`config.mk`:
```
export PLATFORM = ihp-sg13g2
export DESIGN_NAME = hs_link_monitor
export DESIGN_NICKNAME = d
export VERILOG_FILES = /design/src/rtl/hs_link_monitor_pkg.sv /design/src/rtl/hs_link_monitor_sync_ff.sv /design/src/rtl/hs_link_monitor.sv
export SDC_FILE = /design/constraint.sdc
export NUM_CORES = 1
export LEC_CHECK = 0
export BUFFER_PORTS_ARGS = -buffer_cell sg13g2_buf_2
export CAP_MARGIN = 25
export CORE_UTILIZATION = 40
export CTS_BUF_LIST = sg13g2_buf_4 sg13g2_buf_8
export DETAILED_ROUTE_END_ITERATION = 8
export GPL_TIMING_DRIVEN = 0
export MAX_ROUTING_LAYER = Metal4
export PLACE_DENSITY_LB_ADDON = 0.08
export SLEW_MARGIN = 20
export SYNTH_ARGS = -nofsm -noshare
export SYNTH_HDL_FRONTEND = slang
export SYNTH_HIERARCHICAL = 1
export SYNTH_SLANG_ARGS = --single-unit
```
`constraint.sdc`:
```
create_clock -name clk -period 2.55 [get_ports clk]
set_input_delay 0.1275 -clock clk [delete_from_list [all_inputs] [get_ports clk]]
set_output_delay 0.1275 -clock clk [all_outputs]
set_load 0.02 [all_outputs]
```
`src/rtl/hs_link_monitor_pkg.sv`:
```
// Shared definitions for the ring link monitor.
// Phase encodings are {req, ack} as sampled on the link.
package hs_link_monitor_pkg;

  localparam logic [1:0] IDLE = 2'b00;
  localparam logic [1:0] REQ  = 2'b10;
  localparam logic [1:0] ACK  = 2'b11;
  localparam logic [1:0] REL  = 2'b01;

endpackage

```
`src/rtl/hs_link_monitor_sync_ff.sv`:
```
// Multi-flop synchronizer for one asynchronous wire.
// Resets to 0 so the link reads as IDLE after reset.
module sync_ff #(
  parameter int STAGES = 2
) (
  input  logic clk,
  input  logic rst,
  input  logic d,
  output logic q
);

  logic [STAGES-1:0] sr;

  always_ff @(posedge clk or posedge rst) begin
    if (rst) begin
      sr <= '0;
    end else begin
      sr <= {sr[STAGES-2:0], d};
    end
  end

  assign q = sr[STAGES-1];

endmodule

```
`src/rtl/hs_link_monitor.sv`:
```
// Clock-domain observer for one 4-phase ring link: phase
// tracking, token/error counts, cycle-time stats and stall flag.
module hs_link_monitor
  import hs_link_monitor_pkg::*;
#(
  parameter int CNT_W       = 16,
  parameter int TIMEOUT     = 1024,
  parameter int SYNC_STAGES = 2
) (
  input  logic             clk,
  input  logic             rst,
  input  logic             mon_req,
  input  logic             mon_ack,
  input  logic             mon_err,
  input  logic             clr,
  output logic [CNT_W-1:0] tok_cnt,
  output logic [CNT_W-1:0] err_cnt,
  output logic [CNT_W-1:0] cycle_last,
  output logic [CNT_W-1:0] cycle_min,
  output logic [CNT_W-1:0] cycle_max,
  output logic             cycle_valid,
  output logic             timeout,
  output logic             proto_err
);

  localparam logic [CNT_W-1:0] ONES = '1;
  localparam logic [CNT_W-1:0] LIM  = CNT_W'(TIMEOUT - 1);

  function automatic logic [CNT_W-1:0] sat_inc(
    input logic [CNT_W-1:0] v
  );
    return (v == ONES) ? v : v + 1'b1;
  endfunction

  logic             s_req;
  logic             s_ack;
  logic             s_err;
  logic             p_err;
  logic [1:0]       pair;
  logic [1:0]       state;
  logic [1:0]       nxt_state;
  logic [1:0]       succ;
  logic             moved;
  logic             legal;
  logic             viol;
  logic             ack_rise;
  logic             tok_done;
  logic             err_rise;
  logic             armed;
  logic [CNT_W-1:0] cyc;
  logic [CNT_W-1:0] cyc_p1;
  logic [CNT_W-1:0] idle_cnt;

  sync_ff #(.STAGES(SYNC_STAGES)) u_sync_req (
    .clk (clk),
    .rst (rst),
    .d   (mon_req),
    .q   (s_req)
  );

  sync_ff #(.STAGES(SYNC_STAGES)) u_sync_ack (
    .clk (clk),
    .rst (rst),
    .d   (mon_ack),
    .q   (s_ack)
  );

  sync_ff #(.STAGES(SYNC_STAGES)) u_sync_err (
    .clk (clk),
    .rst (rst),
    .d   (mon_err),
    .q   (s_err)
  );

  assign pair = {s_req, s_ack};

  always_ff @(posedge clk or posedge rst) begin
    if (rst) begin
      state <= IDLE;
      p_err <= 1'b0;
    end else begin
      state <= nxt_state;
      p_err <= s_err;
    end
  end

  // The FSM always adopts what it sees; legality only gates events.
  always_comb begin
    succ = IDLE;
    case (state)
      IDLE:    succ = REQ;
      REQ:     succ = ACK;
      ACK:     succ = REL;
      REL:     succ = IDLE;
      default: succ = IDLE;
    endcase
    nxt_state = pair;
  end

  always_comb begin
    moved    = (pair != state);
    legal    = moved && (pair == succ);
    viol     = moved && !legal;
    ack_rise = legal && (state == REQ);
    tok_done = legal && (state == REL);
    err_rise = s_err && !p_err;
  end

  assign cyc_p1 = sat_inc(cyc);

  always_ff @(posedge clk or posedge rst) begin
    if (rst) begin
      cyc <= '0;
    end else if (ack_rise && !clr) begin
      cyc <= '0;
    end else begin
      cyc <= cyc_p1;
    end
  end

  always_ff @(posedge clk or posedge rst) begin
    if (rst) begin
      tok_cnt     <= '0;
      err_cnt     <= '0;
      cycle_last  <= '0;
      cycle_min   <= ONES;
      cycle_max   <= '0;
      cycle_valid <= 1'b0;
      armed       <= 1'b0;
      proto_err   <= 1'b0;
    end else if (clr) begin
      tok_cnt     <= '0;
      err_cnt     <= '0;
      cycle_last  <= '0;
      cycle_min   <= ONES;
      cycle_max   <= '0;
      cycle_valid <= 1'b0;
      armed       <= 1'b0;
      proto_err   <= 1'b0;
    end else begin
      if (tok_done) tok_cnt <= sat_inc(tok_cnt);
      if (err_rise) err_cnt <= sat_inc(err_cnt);
      if (viol) proto_err <= 1'b1;
      // First ack rise after reset/clear only arms the measurement.
      if (ack_rise) begin
        armed <= 1'b1;
        if (armed) begin
          cycle_last  <= cyc_p1;
          cycle_valid <= 1'b1;
          if (cyc_p1 < cycle_min) cycle_min <= cyc_p1;
          if (cyc_p1 > cycle_max) cycle_max <= cyc_p1;
        end
      end
    end
  end

  always_ff @(posedge clk or posedge rst) begin
    if (rst) begin
      idle_cnt <= '0;
      timeout  <= 1'b0;
    end else if (clr) begin
      idle_cnt <= '0;
      timeout  <= 1'b0;
    end else begin
      idle_cnt <= moved ? '0 : sat_inc(idle_cnt);
      timeout  <= (idle_cnt >= LIM);
    end
  end

endmodule

```
# Yosys cells after proc, flatten, opt, wreduce, memory -nomap -nowiden

Cells that the tools add are included.

Input bits: 6
Register bits after elaboration: 125
Output and inout bits: 83
Word-level logic and storage cells: 88

Multiplexer cells: 31
Magnitude comparators: 3
Equality and inequality tests: 12
Reductions and logical operators: 22
Add/sub/neg operators: 4

Operators by type and width:

| kind                                                   | number |
|---|---|
| 2-to-1 mux 16 bit                                      | 22 |
| adder 16 x 1 -> 16 bit (second input constant)         | 4 |
| == test 16 bit (second input constant)                 | 4 |
| >= comparator 16 x 10 -> 1 bit (second input constant) | 1 |
| > comparator 16 bit                                    | 1 |
| < comparator 16 bit                                    | 1 |
| nonzero test 2 bit                                     | 7 |
| 2-to-1 mux 1 bit                                       | 8 |
| one-hot mux 2 bit (4 select lines)                     | 1 |
| logical AND 1 bit                                      | 6 |
| AND reduction 2 bit                                    | 3 |
| AND reduction 3 bit                                    | 2 |
| == test 2 bit (second input constant)                  | 2 |
| != test 2 bit (second input constant)                  | 2 |
| zero test 1 bit                                        | 3 |
| != test 3 bit (second input constant)                  | 1 |
| == test 2 x 1 -> 1 bit (second input constant)         | 1 |
| == test 2 bit                                          | 1 |
| zero test 2 bit                                        | 1 |
| != test 2 bit                                          | 1 |

# Longest topological paths before layout

Gate-level depths: netlist of the first run.

Depth after elaboration: 8
Gate-level depth with buffers: 13
Gate-level depth less buffers: 9

# Hierarchy

The synthesis of the first run kept the hierarchy.

By module, submodules not included:

| module          | sequential area each (um^2) | area each (um^2) | cells each | times used |
|---|---|---|---|---|
| hs_link_monitor | 5,829.7                     | 13,107.0         | 856        | 1 |
| sync_ff         | 98.0                        | 105.2            | 3          | 3 |

# Least setup slack after synthesis of the first run

No wires, ideal clock.

Kind: reg-to-reg
Start point: register cyc[4]
End point: register cycle_min[0]
Cell stages (with the launch flop): 13
Clock period less this slack: 1,863 ps
Required time: 2,432 ps
Setup slack: 687 ps
Data arrival time: 1,745 ps
Setup time: 118 ps
Buffers on the path: 4
Cell sequence: dfrbpq_1 > buf_16 > nand4_1 > buf_4 > nor4_2 > mux2_2 > buf_1 > a221oi_1 > nand3_1 > a221oi_1 > nor2_2 > buf_8 > mux2_1

Cells in the longest elaborated chain, start to end: 6
Elaborated cells on any way between the ends: 10
Those cells by class: add/sub: 1; order compare: 1; eq/ne: 1; mux: 5; reduce/logical: 2

Ends and longest elaborated chain:

| item                                                           | RTL line               | RTL |
|---|---|---|
| start, declared                                                | hs_link_monitor.sv:50  | `logic [CNT_W-1:0] cyc;` |
| start signal, assigned                                         | hs_link_monitor.sv:117 | `cyc <= cyc_p1;` |
| branches (longest 1 deep; another with adder 16 x 1 -> 16 bit) | --                     |  |
| 2-to-1 mux 16 bit *                                            | hs_link_monitor.sv:32  | `return (v == ONES) ? v : v + 1'b1;` |
| branches (longest 4 deep; another with < comparator 16 bit)    | --                     |  |
| end signal, assigned                                           | hs_link_monitor.sv:150 | `if (cyc_p1 < cycle_min) cycle_min <= cyc_p1;` |
| end, declared                                                  | hs_link_monitor.sv:19  | `output logic [CNT_W-1:0] cycle_min,` |

Mark *: on every way between the ends. The select of a mux whose other input is x is not followed.
A chain may end at the register's enable or synchronous reset.

# Worst setup path in the final report of the first run

Start point: register cyc[3]
End point: register cycle_max[13]

Cells in the longest elaborated chain, start to end: 6
Elaborated cells on any way between the ends: 10
Those cells by class: add/sub: 1; order compare: 1; eq/ne: 1; mux: 5; reduce/logical: 2

Ends and longest elaborated chain:

| item                                                            | RTL line               | RTL |
|---|---|---|
| adder 16 x 1 -> 16 bit / == test 16 bit (equally long branches) | hs_link_monitor.sv:32  |  |
| 2-to-1 mux 16 bit *                                             | hs_link_monitor.sv:32  |  |
| branches (longest 4 deep; another with > comparator 16 bit)     | --                     |  |
| end signal, assigned                                            | hs_link_monitor.sv:151 | `if (cyc_p1 > cycle_max) cycle_max <= cyc_p1;` |
| end, declared                                                   | hs_link_monitor.sv:20  | `output logic [CNT_W-1:0] cycle_max,` |

Marks and branches as above.

==> qor.yml, run 1 <==
place:
  place_congestion: 0.6461
  dp.cells: 1014
  hpwl_um: 23300
  io_buffers: 87
  dp_slack_ps: -378.6
drt:
  ant_nets: 0
  post_drt_wl_per_cell_um: 27.89
  drtPass1Iterations: 5
  drt-metal2-wl_um: 15470
  drt_wl_total_um: 29980
  route.metal4.wl_um: 688
  drc: 0
  wl_metal3_um: 13820
  drt_iter0_drc: 364
  viasPerCell: 6.019
  vias: 6470
floorplan:
  io_pins: 89
  die_area_um2: 47600
  core-area_um2: 33180
  start_util_pct: 40.45
  nWellTaps: 0
  rows: 48
  die_h_um: 218.2
  fp.dieW_um: 218.2
power_and_ir_drop:
  switching_share_pct: 21.11
  power_frac_clock_pct: 36.2
  p_int_mw: 4.553
  p_sw_mw: 1.218
  total_leakage_power_nw: 1150
  ir_worst_vdd_mv: 4.047
  p_per_area_nw_per_um2: 360.6
  power_frac_comb_pct: 15.3
  p_seq_share_pct: 48.6
grt:
  grt_pass1_vias: 6744
  antenna_found_initial: 0
  grt_use_total_pct: 11.62
  grt_pass1_wl_um: 45710
  gr-total-overflow: 0
  grt_start_max_net_pins: 17
setup_path:
  timing.rr.start: "cyc[3]"
  cp_max_fo: 8
  end_kind: "flip-flop"
  r2r_end: "cycle_max[13]"
  worstPathRequired_ps: 2730
  crit_type: "flip-flop to flip-flop"
  r2r_slack_ps: 140
  arrival_ps: 2590
  ff2ff_path_depth: 18
  cp-start-kind: "flip-flop"
timing:
  slew_headroom_pct: 82.27
  finalSetupViolations: 0
  worst_pin_slew_ps: 444.5
  fmax_mhz: 414.8
  whs_ps: 74.38
  period_share_pct: 94.55
  slew_violations: 0
  hold_viol: 0
  grt_setup_unrepaired: "no"
  period_minus_slack_ps: 2411
  finClkSkew_ps: 4.911
  finalWorstSetupSlack_ps: 139.0
  drv_fanout: 1
logic_synthesis:
  netlist_instances: 865
  syn_nets: 871
  ys_warn_count: 6
  synth_seq_cells: 125
  synth_area_per_cell_um2: 15.52
  seq_area_frac_synth_pct: 45.62
  synthesis.area_um2: 13420
  synth.distinct_cells: 41
outcome:
  violations: "max-fanout violations"
  status: "complete, but fails checks"
clock_network:
  cts_inserted_buffers: 49
  clk_latency_ps: 300
  cts_tree: "done"
  clockBufferDepth: 3
  h-tree-depth: 5
  cts_sinks: 125
  root_buffer: "buf_8"
  clkTransAtPathRegs_ps: 20
finish:
  fillers: 2015
  final_nets: 1080
  drive_gt1_share_pct: 18.51
  area_delta_synth_final_pct: 19.28
  diodes: 0
  final_cells: 1075
worst_hold_path:
  hold_path_class: "primary input to async pin"
job:
  cap_violations: 0
==> Yosys cell counts <==
cell / number / area, µm²
nor2_1: 155 / 1125
dfrbpq_1: 125 / 6124
a21oi_1: 61 / 553.4
inv_1: 58 / 315.7
nand2_1: 56 / 406.4
o21ai_1: 38 / 344.7
mux2_1: 37 / 671.3
buf_1: 34 / 246.8
nand3_1: 30 / 272.2
nor2b_1: 30 / 272.2
xnor2_1: 30 / 435.5
nor3_1: 23 / 208.7
nand4_1: 22 / 239.5
xor2_1: 21 / 304.8
a221oi_1: 15 / 217.7
and2_1: 14 / 127.0
nand2b_1: 14 / 127.0
buf_4: 11 / 159.7
buf_8: 9 / 212.3
or2_1: 9 / 81.65
a21o_1: 8 / 101.6
and3_1: 7 / 88.91
a22oi_1: 6 / 65.09
and4_1: 6 / 87.09
buf_2: 6 / 54.43
nor4_1: 6 / 65.32
nand3b_1: 5 / 63.50
a21oi_2: 4 / 58.06
nor2_2: 4 / 43.55
inv_2: 3 / 21.77
or3_1: 3 / 38.10
or4_1: 3 / 43.55
buf_16: 2 / 90.72
dlygate4sd2_1: 2 / 29.03
or3_2: 2 / 29.03
a21o_2: 1 / 14.52
mux2_2: 1 / 19.96
nand2b_2: 1 / 14.52
nor3_2: 1 / 16.33
nor4_2: 1 / 21.77
or2_2: 1 / 10.89
==> cell families (layout without fill, tap and decap cells) <==
family	Yosys count	count (layout)	share of synthesized area, %
buffers and inverters	125	335	8.421
AND/OR/NAND/NOR	393	393	25.20
AO/OA/AOI/OAI	133	133	10.10
flip-flops	125	125	45.62
multiplexers	38	38	5.150
XOR/XNOR	51	51	5.515
==> area by class of cell <==
type | instances | area, µm² | share of cell area [%]
plain buffers | 63 | 785.6 | 4.907
flip-flops and latches | 125 | 6124 | 38.25
multi-input cells | 615 | 6203 | 38.75
inverters | 61 | 337.5 | 2.108
clock inverters | 3 | 16.33 | 0.1020
repair buffers | 159 | 1388 | 8.670
clock buffers | 49 | 1156 | 7.219
==> routing by layer <==
layer	up-vias	share of wire (%)	GRT usage [%]
Metal5	-	0	-
Metal4	0	2.3	0
Metal3	122	46	13.79
Metal2	2938	52	20.44
Metal1	3410	-	-
==> power by group through the flow <==
stage | registers, mW | clock network, mW | logic (mW)
2_1_floorplan | 2.83 | 0 | 0.630
4_1_cts | 2.80 | 2.11 | 0.866
6_report | 2.81 | 2.09 | 0.881
5_1_grt | 2.81 | 2.20 | 0.968
3_5_place_dp | 2.83 | 0 | 0.857
3_3_place_gp | 2.84 | 0 | 0.812
==> worst max-delay path, cell delays in order, from the launching register on <==
cell	delay [ps]
dfrbpq_1	210
buf_16	90
buf_2	110
nand4_1	160
buf_4	120
buf_4	100
or2_2	140
buf_4	80
buf_4	100
nor2_2	90
buf_8	110
and3_1	120
or4_1	100
nand4_1	180
o21ai_1	190
a21oi_2	70
buf_8	100
buf_4	110
mux2_1	140
==> state kept, by name, indices dropped and copies added, names as in the netlist, 16 cells and up <==
signal,cells
cyc,16
cycle_last,16
cycle_max,16
cycle_min,16
err_cnt,16
idle_cnt,16
tok_cnt,16
==> worst max-delay path by stage <==
stage,start,end,slack (ps),cells past startpoint
after floorplan,rst,armed,180,1
after global placement,rst,cycle_max[3],-910,2
after detailed placement,cyc[3],cycle_min[2],-380,17
after CTS,cyc[3],cycle_min[2],40,17
after global routing,cyc[3],cycle_max[0],2,18
final,cyc[3],cycle_max[13],140,18
==> cells in the final DEF (no fill, tap or decap), types with 22 or more instances in the layout <==
| master | netlist | layout |
|---|---|---|
| mux2_1 | 37 | 36 |
| xnor2_1 | 30 | 30 |
| inv_1 | 58 | 61 |
| nand4_1 | 22 | 22 |
| nand2_1 | 56 | 55 |
| buf_8 | 9 | 59 |
| buf_2 | 6 | 99 |
| nor2b_1 | 30 | 30 |
| a21oi_1 | 61 | 61 |
| nand3_1 | 30 | 30 |
| buf_1 | 34 | 92 |
| o21ai_1 | 38 | 38 |
| dfrbpq_1 | 125 | 125 |
| nor2_1 | 155 | 154 |
==> per-stage QoR <==
step	total power, mW	instance area [µm²]	TNS (ps)	util, %
global placement	3.655	14210	-103500	42.83
finish	5.773	16010	0	48.25
floorplan	3.460	13420	0	-
CTS	5.777	15930	0	48.02
detailed placement	3.682	14660	-6363	44.19
global route	5.978	16010	0	48.25
==> repair_timing <==
item,in CTS,in global routing
setup endpoints to repair,30,30
pin swaps,4,4
hold buffers,3,0
setup buffers,3,4
cloned,0,0
endpoints found under the hold margin,3,0
resized for setup,10,10
Note: power is estimated with default switching activity, not from simulation.
==> run 2: changes to the inputs <==
--- a/config.mk
+++ b/config.mk
@@ -10,6 +10,7 @@
 export CORE_UTILIZATION = 40
 export CTS_BUF_LIST = sg13g2_buf_4 sg13g2_buf_8
 export DETAILED_ROUTE_END_ITERATION = 8
+export GPL_ROUTABILITY_DRIVEN = 0
 export GPL_TIMING_DRIVEN = 0
 export MAX_ROUTING_LAYER = Metal4
 export PLACE_DENSITY_LB_ADDON = 0.08
==> constraint.sdc (replaced) <==
create_clock -name clk -period 3.1 [get_ports clk]
set_input_delay 0.155 -clock clk [delete_from_list [all_inputs] [get_ports clk]]
set_output_delay 0.155 -clock clk [all_outputs]
set_load 0.02 [all_outputs]
==> run 2 against run 1 <==
  * Design area fell by 0.74%
  * Critical path depth unchanged
  * Register-to-register slack gained 70 ps
  * Wire length about the same
  * Global-route usage about the same
  * The flow still finishes with violations (max-fanout violations)
  * Sequential share of layout area is 0.28 points higher
  * Power down 18%
==> qor.yml, run 2 (synthesis gave the netlist of run 1 again) <==
finish:
  layout_common_cells: "155 x nor2_1, 125 x dfrbpq_1, 96 x buf_1"
  area_delta_synth_final_pct: 18.40
  drive_gt1_share_pct: 17.20  # -1.3 points
  fillers: 2017  # +0.099%
  final_common_cell: "nor2_1"
  diodes: 0  # unchanged
  fin_util_pct: 47.89  # -0.36 points
  register_area_um2: 6124  # unchanged
  multi_input_area_um2: 6169  # -0.56%
  final_nets: 1075  # -0.46%
floorplan:
  nWellTaps: 0  # unchanged
  io_pins: 89  # unchanged
  rows: 48  # unchanged
  die_area_um2: 47600  # unchanged
  start_util_pct: 40.45  # unchanged
  die_h_um: 218.2  # unchanged
  core-area_um2: 33180  # unchanged
  fp.dieW_um: 218.2  # unchanged
setup_path:
  arrival_ps: 3070  # +480 ps
  r2r_slack_ps: 210  # +70 ps
  timing.rr.start: "cyc[3]"
  end_kind: "flip-flop"
  worstPathRequired_ps: 3280  # +550 ps
  cp-startpoint: "cyc[3]"
  cp_max_fo: 8  # unchanged
  crit_type: "flip-flop to flip-flop"
  cp-start-kind: "flip-flop"
  r2r_end: "cycle_max[13]"
  ff2ff_path_depth: 18  # unchanged
drt:
  viasPerCell: 6.032  # +0.22%
  drtPass1Iterations: 5  # unchanged
  drc: 0  # unchanged
  drt_iter0_drc: 325  # -11%
  drt_wl_total_um: 29960  # about the same
  post_drt_wl_per_cell_um: 28.00  # +0.41%
  vias: 6454  # -0.25%
  ant_nets: 0  # unchanged
place:
  dp_slack_ps: 171.4  # +550.0 ps
  io_buffers: 87  # unchanged
  hpwl_um: 23300  # unchanged
timing:
  grt_setup_unrepaired: "no"
  hold_viol: 0  # unchanged
  drv_fanout: 1  # unchanged
  finClkSkew_ps: 4.589  # -0.3214 ps
  period_minus_slack_ps: 2891  # +479.8 ps
  period_share_pct: 93.25  # -1.3 points
  fmax_mhz: 345.9  # -17%
  finalWorstSetupSlack_ps: 209.2  # +70.21 ps
  slew_headroom_pct: 82.13  # -0.15 points
  slew_violations: 0  # unchanged
  finalSetupViolations: 0  # unchanged
  worst_pin_slew_ps: 448.2  # +3.664 ps
clock_network:
  clkTransAtPathRegs_ps: 20  # about the same
  h-tree-depth: 5  # unchanged
  cts_sinks: 125  # unchanged
  clk_latency_ps: 300  # about the same
  cts_inserted_buffers: 49  # unchanged
  root_buffer: "buf_8"
  cts_tree: "done"
  clockBufferDepth: 3  # unchanged
power_and_ir_drop:
  p_per_area_nw_per_um2: 298.6  # -17%
  total_leakage_power_nw: 1156  # +0.56%
  ir_worst_vdd_mv: 3.330  # -18%
job:
  cap_violations: 0  # unchanged
grt:
  grt_start_max_net_pins: 17  # unchanged
  grt_use_total_pct: 11.61  # about the same
  gr-total-overflow: 0  # unchanged
  antenna_found_initial: 0  # unchanged
  grt_pass1_vias: 6736  # -0.12%
  grt_pass1_wl_um: 45680  # about the same
worst_hold_path:
  hold_path_class: "primary input to async pin"
outcome:
  violations: "max-fanout violations"
  status: "complete, but fails checks"
==> run 2: cell count changes in the layout (fill, tap and decap cells not counted), sizes merged <==
cell and delta:
buf -5
==> run 2: metrics by stage <==
stage / power [mW] / setup TNS [ps] / hold slack (ps) / instance area [µm²] / cells
6_report: 4.745 / 0 / 105.7 / 15890 / 1070
5_1_grt: 4.906 / 0 / 80.17 / 15890 / 1070
4_1_cts: 4.749 / 0 / 79.37 / 15880 / 1069
3_5_place_dp: 3.029 / 0 / 186.2 / 14660 / 1014
3_3_place_gp: 3.006 / -41320 / 184.0 / 14210 / 952
2_1_floorplan: 2.846 / 0 / 183.6 / 13420 / 865
==> run 2: area by class of cell <==
class,count,share of cell area (%)
repair buffers,153,8.163
multi-input cells,615,38.82
flip-flops and latches,125,38.53
plain buffers,64,4.989
inverters,61,2.124
clock buffers,49,7.273
clock inverters,3,0.1028
==> run 2: metal layers <==
metal | vias to the layer above | routed length (µm) | global-route usage [%]
Metal5 | - | 0 | -
Metal3 | 113 | 13780 | 13.78
Metal4 | 0 | 589 | 0
Metal2 | 2942 | 15590 | 20.44
Metal1 | 3399 | - | -
==> run 2: power breakdown <==
group / internal [mW] / switching (mW)
Sequential: 2.27 / 0.0355
Clock: 1.16 / 0.562
Combinational: 0.309 / 0.408
==> run 2: worst max path at each step <==
stage	to	slack, ps	cells after the start
5_1_grt	cycle_max[0]	10	18
3_5_place_dp	cycle_min[2]	170	17
2_1_floorplan	armed	700	1
4_1_cts	cycle_min[2]	150	17
6_report	cycle_max[13]	210	18
3_3_place_gp	cycle_max[3]	-390	2
==> run 2: critical path, cell delays in order, from the launching register on <==
cell and delay (ps):
dfrbpq_1 210, buf_16 90, buf_1 150, nand4_1 180
buf_4 130, buf_1 160, or2_2 170, buf_4 80
buf_1 150, nor2_2 100, buf_1 190, and3_1 160
or4_1 110, nand4_1 180, o21ai_1 190, a21oi_2 70
buf_8 90, buf_1 200, mux2_1 180
==> run 2: what timing repair did <==
item,4_1_cts,5_1_grt
hold buffers,3,0
setup buffers,0,1
endpoints found under the hold margin,3,0
gates resized for setup,0,1
endpoints found under the setup margin,0,8
==> run 3: changes to the inputs <==
==> constraint.sdc (replaced) <==
create_clock -name clk -period 3.1 [get_ports clk]
set_input_delay 0.31 -clock clk [delete_from_list [all_inputs] [get_ports clk]]
set_output_delay 0.31 -clock clk [all_outputs]
set_load 0.02 [all_outputs]
==> run 3 against run 2 <==
  * The run still ends with max-fanout violations unresolved
  * Non-clock buffer count down 3
  * Cell count down 0.28%
  * Wire length up 0.14%
  * Fmax down 0.17%
==> qor.yml, run 3 (synthesis gave the netlist of run 1 again) <==
outcome:
  status: "complete, but fails checks"
  violations: "max-fanout violations"
clock_network:
  cts_tree: "done"
  clockBufferDepth: 3  # unchanged
  cts_inserted_buffers: 49  # unchanged
  h-tree-depth: 5  # unchanged
  clkTransAtPathRegs_ps: 20  # about the same
  postCtsHoldBufs: 0  # -3
  clk_latency_ps: 300  # about the same
  root_buffer: "buf_8"
  cts_sinks: 125  # unchanged
setup_path:
  cp_max_fo: 8  # unchanged
  cp-startpoint: "cyc[3]"
  cp-start-kind: "flip-flop"
  end_kind: "flip-flop"
  timing.rr.start: "cyc[3]"
  arrival_ps: 3080  # about the same
  crit_type: "flip-flop to flip-flop"
  worstPathRequired_ps: 3280  # about the same
power_and_ir_drop:
  ir_worst_vdd_mv: 3.340  # +0.32%
  p_per_area_nw_per_um2: 299.3  # +0.23%
  total_leakage_power_nw: 1158  # +0.14%
  power.total_mw: 4.741  # about the same
timing:
  fmax_mhz: 345.3  # -0.17%
  hold_viol: 0  # unchanged
  whs_ps: 97.01  # -8.686 ps
  finClkSkew_ps: 4.508  # -0.08082 ps
  slew_violations: 0  # unchanged
  worst_pin_slew_ps: 447.9  # -0.2410 ps
  grt_setup_unrepaired: "no"
  slew_headroom_pct: 82.14  # about the same
  period_share_pct: 93.41  # +0.16 points
  finalSetupViolations: 0  # unchanged
  finalWorstSetupSlack_ps: 204.3  # -4.913 ps
  period_minus_slack_ps: 2896  # +4.913 ps
  setup_tns_ps: 0  # unchanged
  drv_fanout: 1  # unchanged
drt:
  viasPerCell: 6.040  # +0.14%
  vias: 6445  # -0.14%
  ant_nets: 0  # unchanged
  drt_iter0_drc: 334  # +2.8%
  drc: 0  # unchanged
  drt_wl_total_um: 30000  # +0.14%
  drtPass1Iterations: 5  # unchanged
  post_drt_wl_per_cell_um: 28.12  # +0.42%
floorplan:
  nWellTaps: 0  # unchanged
  die_area_um2: 47600  # unchanged
  rows: 48  # unchanged
  fp.dieW_um: 218.2  # unchanged
  core-area_um2: 33180  # unchanged
  start_util_pct: 40.45  # unchanged
  die_h_um: 218.2  # unchanged
  io_pins: 89  # unchanged
finish:
  final_common_cell: "nor2_1"
  fin_util_pct: 47.75  # -0.15 points
  area_delta_synth_final_pct: 18.03
  layout_common_cells: "155 x nor2_1, 125 x dfrbpq_1, 96 x buf_1"
  final_area_um2: 15840  # -0.31%
  drive_gt1_share_pct: 17.24  # +0.048 points
  fillers: 2022  # +0.25%
  final_nets: 1072  # -0.28%
  multi_input_area_um2: 6169  # unchanged
  diodes: 0  # unchanged
  final_cells: 1067  # -0.28%
  register_area_um2: 6124  # unchanged
place:
  dp_slack_ps: 171.4  # unchanged
  io_buffers: 87  # unchanged
  dp.cells: 1014  # unchanged
  dpl_cell_area_um2: 14660  # unchanged
  hpwl_um: 23300  # unchanged
grt:
  grt_pass1_vias: 6724  # -0.18%
  gr-total-overflow: 0  # unchanged
  grt_use_total_pct: 11.62  # about the same
  grt_start_max_net_pins: 17  # unchanged
  antenna_found_initial: 0  # unchanged
  grt_pass1_wl_um: 45680  # about the same
job:
  cap_violations: 0  # unchanged
worst_hold_path:
  hold_path_class: "primary input to flip-flop"
  worstHoldStart: "mon_ack"
## run 3: timing repair
| action | 4_1_cts | 5_1_grt |
|---|---|---|
| setup endpoints to repair | 0 | 8 |
| resized for setup | 0 | 1 |
| setup buffers | 0 | 1 |
## run 3: layer usage
layer	track usage, %	wire, µm
Metal2	20.44	15600
Metal3	13.78	13810
Metal4	0	596
Metal5	-	0
## run 3: layout make-up
| cell class | count | share of cell area [%] |
|---|---|---|
| Clock buffer | 49 | 7.295 |
| Clock inverter | 3 | 0.1031 |
| Timing Repair Buffer | 150 | 7.879 |
| Buffer | 64 | 5.005 |
| Inverter | 61 | 2.130 |
| Sequential cell | 125 | 38.65 |
| Multi-Input combinational cell | 615 | 38.94 |
## run 3: worst max-delay path, stage by stage (launching register included)
cell      delay, ps
dfrbpq_1        210
buf_16           90
buf_1           150
nand4_1         180
buf_4           130
buf_1           160
or2_2           170
buf_4            80
buf_1           160
nor2_2          100
buf_1           190
and3_1          160
or4_1           110
nand4_1         170
o21ai_1         190
a21oi_2          70
buf_8            90
buf_1           200
mux2_1          180
## run 3: power breakdown
group	internal, mW	total, mW	switching, mW
clock network	1.16	1.72	0.560
logic	0.307	0.715	0.409
registers	2.27	2.31	0.0355
total	3.74	4.74	1.00
## run 3: worst paths after layout
path / end / slack, ps / cells past startpoint
worst min-delay path: u_sync_ack/sr[0] / 100 / 1
max in group asynchronous: tok_cnt[12] / 1920 / 6
min in group asynchronous: u_sync_ack/sr[0] / 260 / 2
worst max-delay path: cycle_max[13] / 200 / 18
worst min register to register: u_sync_req/sr[1] / 190 / 0
worst max register to register: cycle_max[13] / 200 / 18
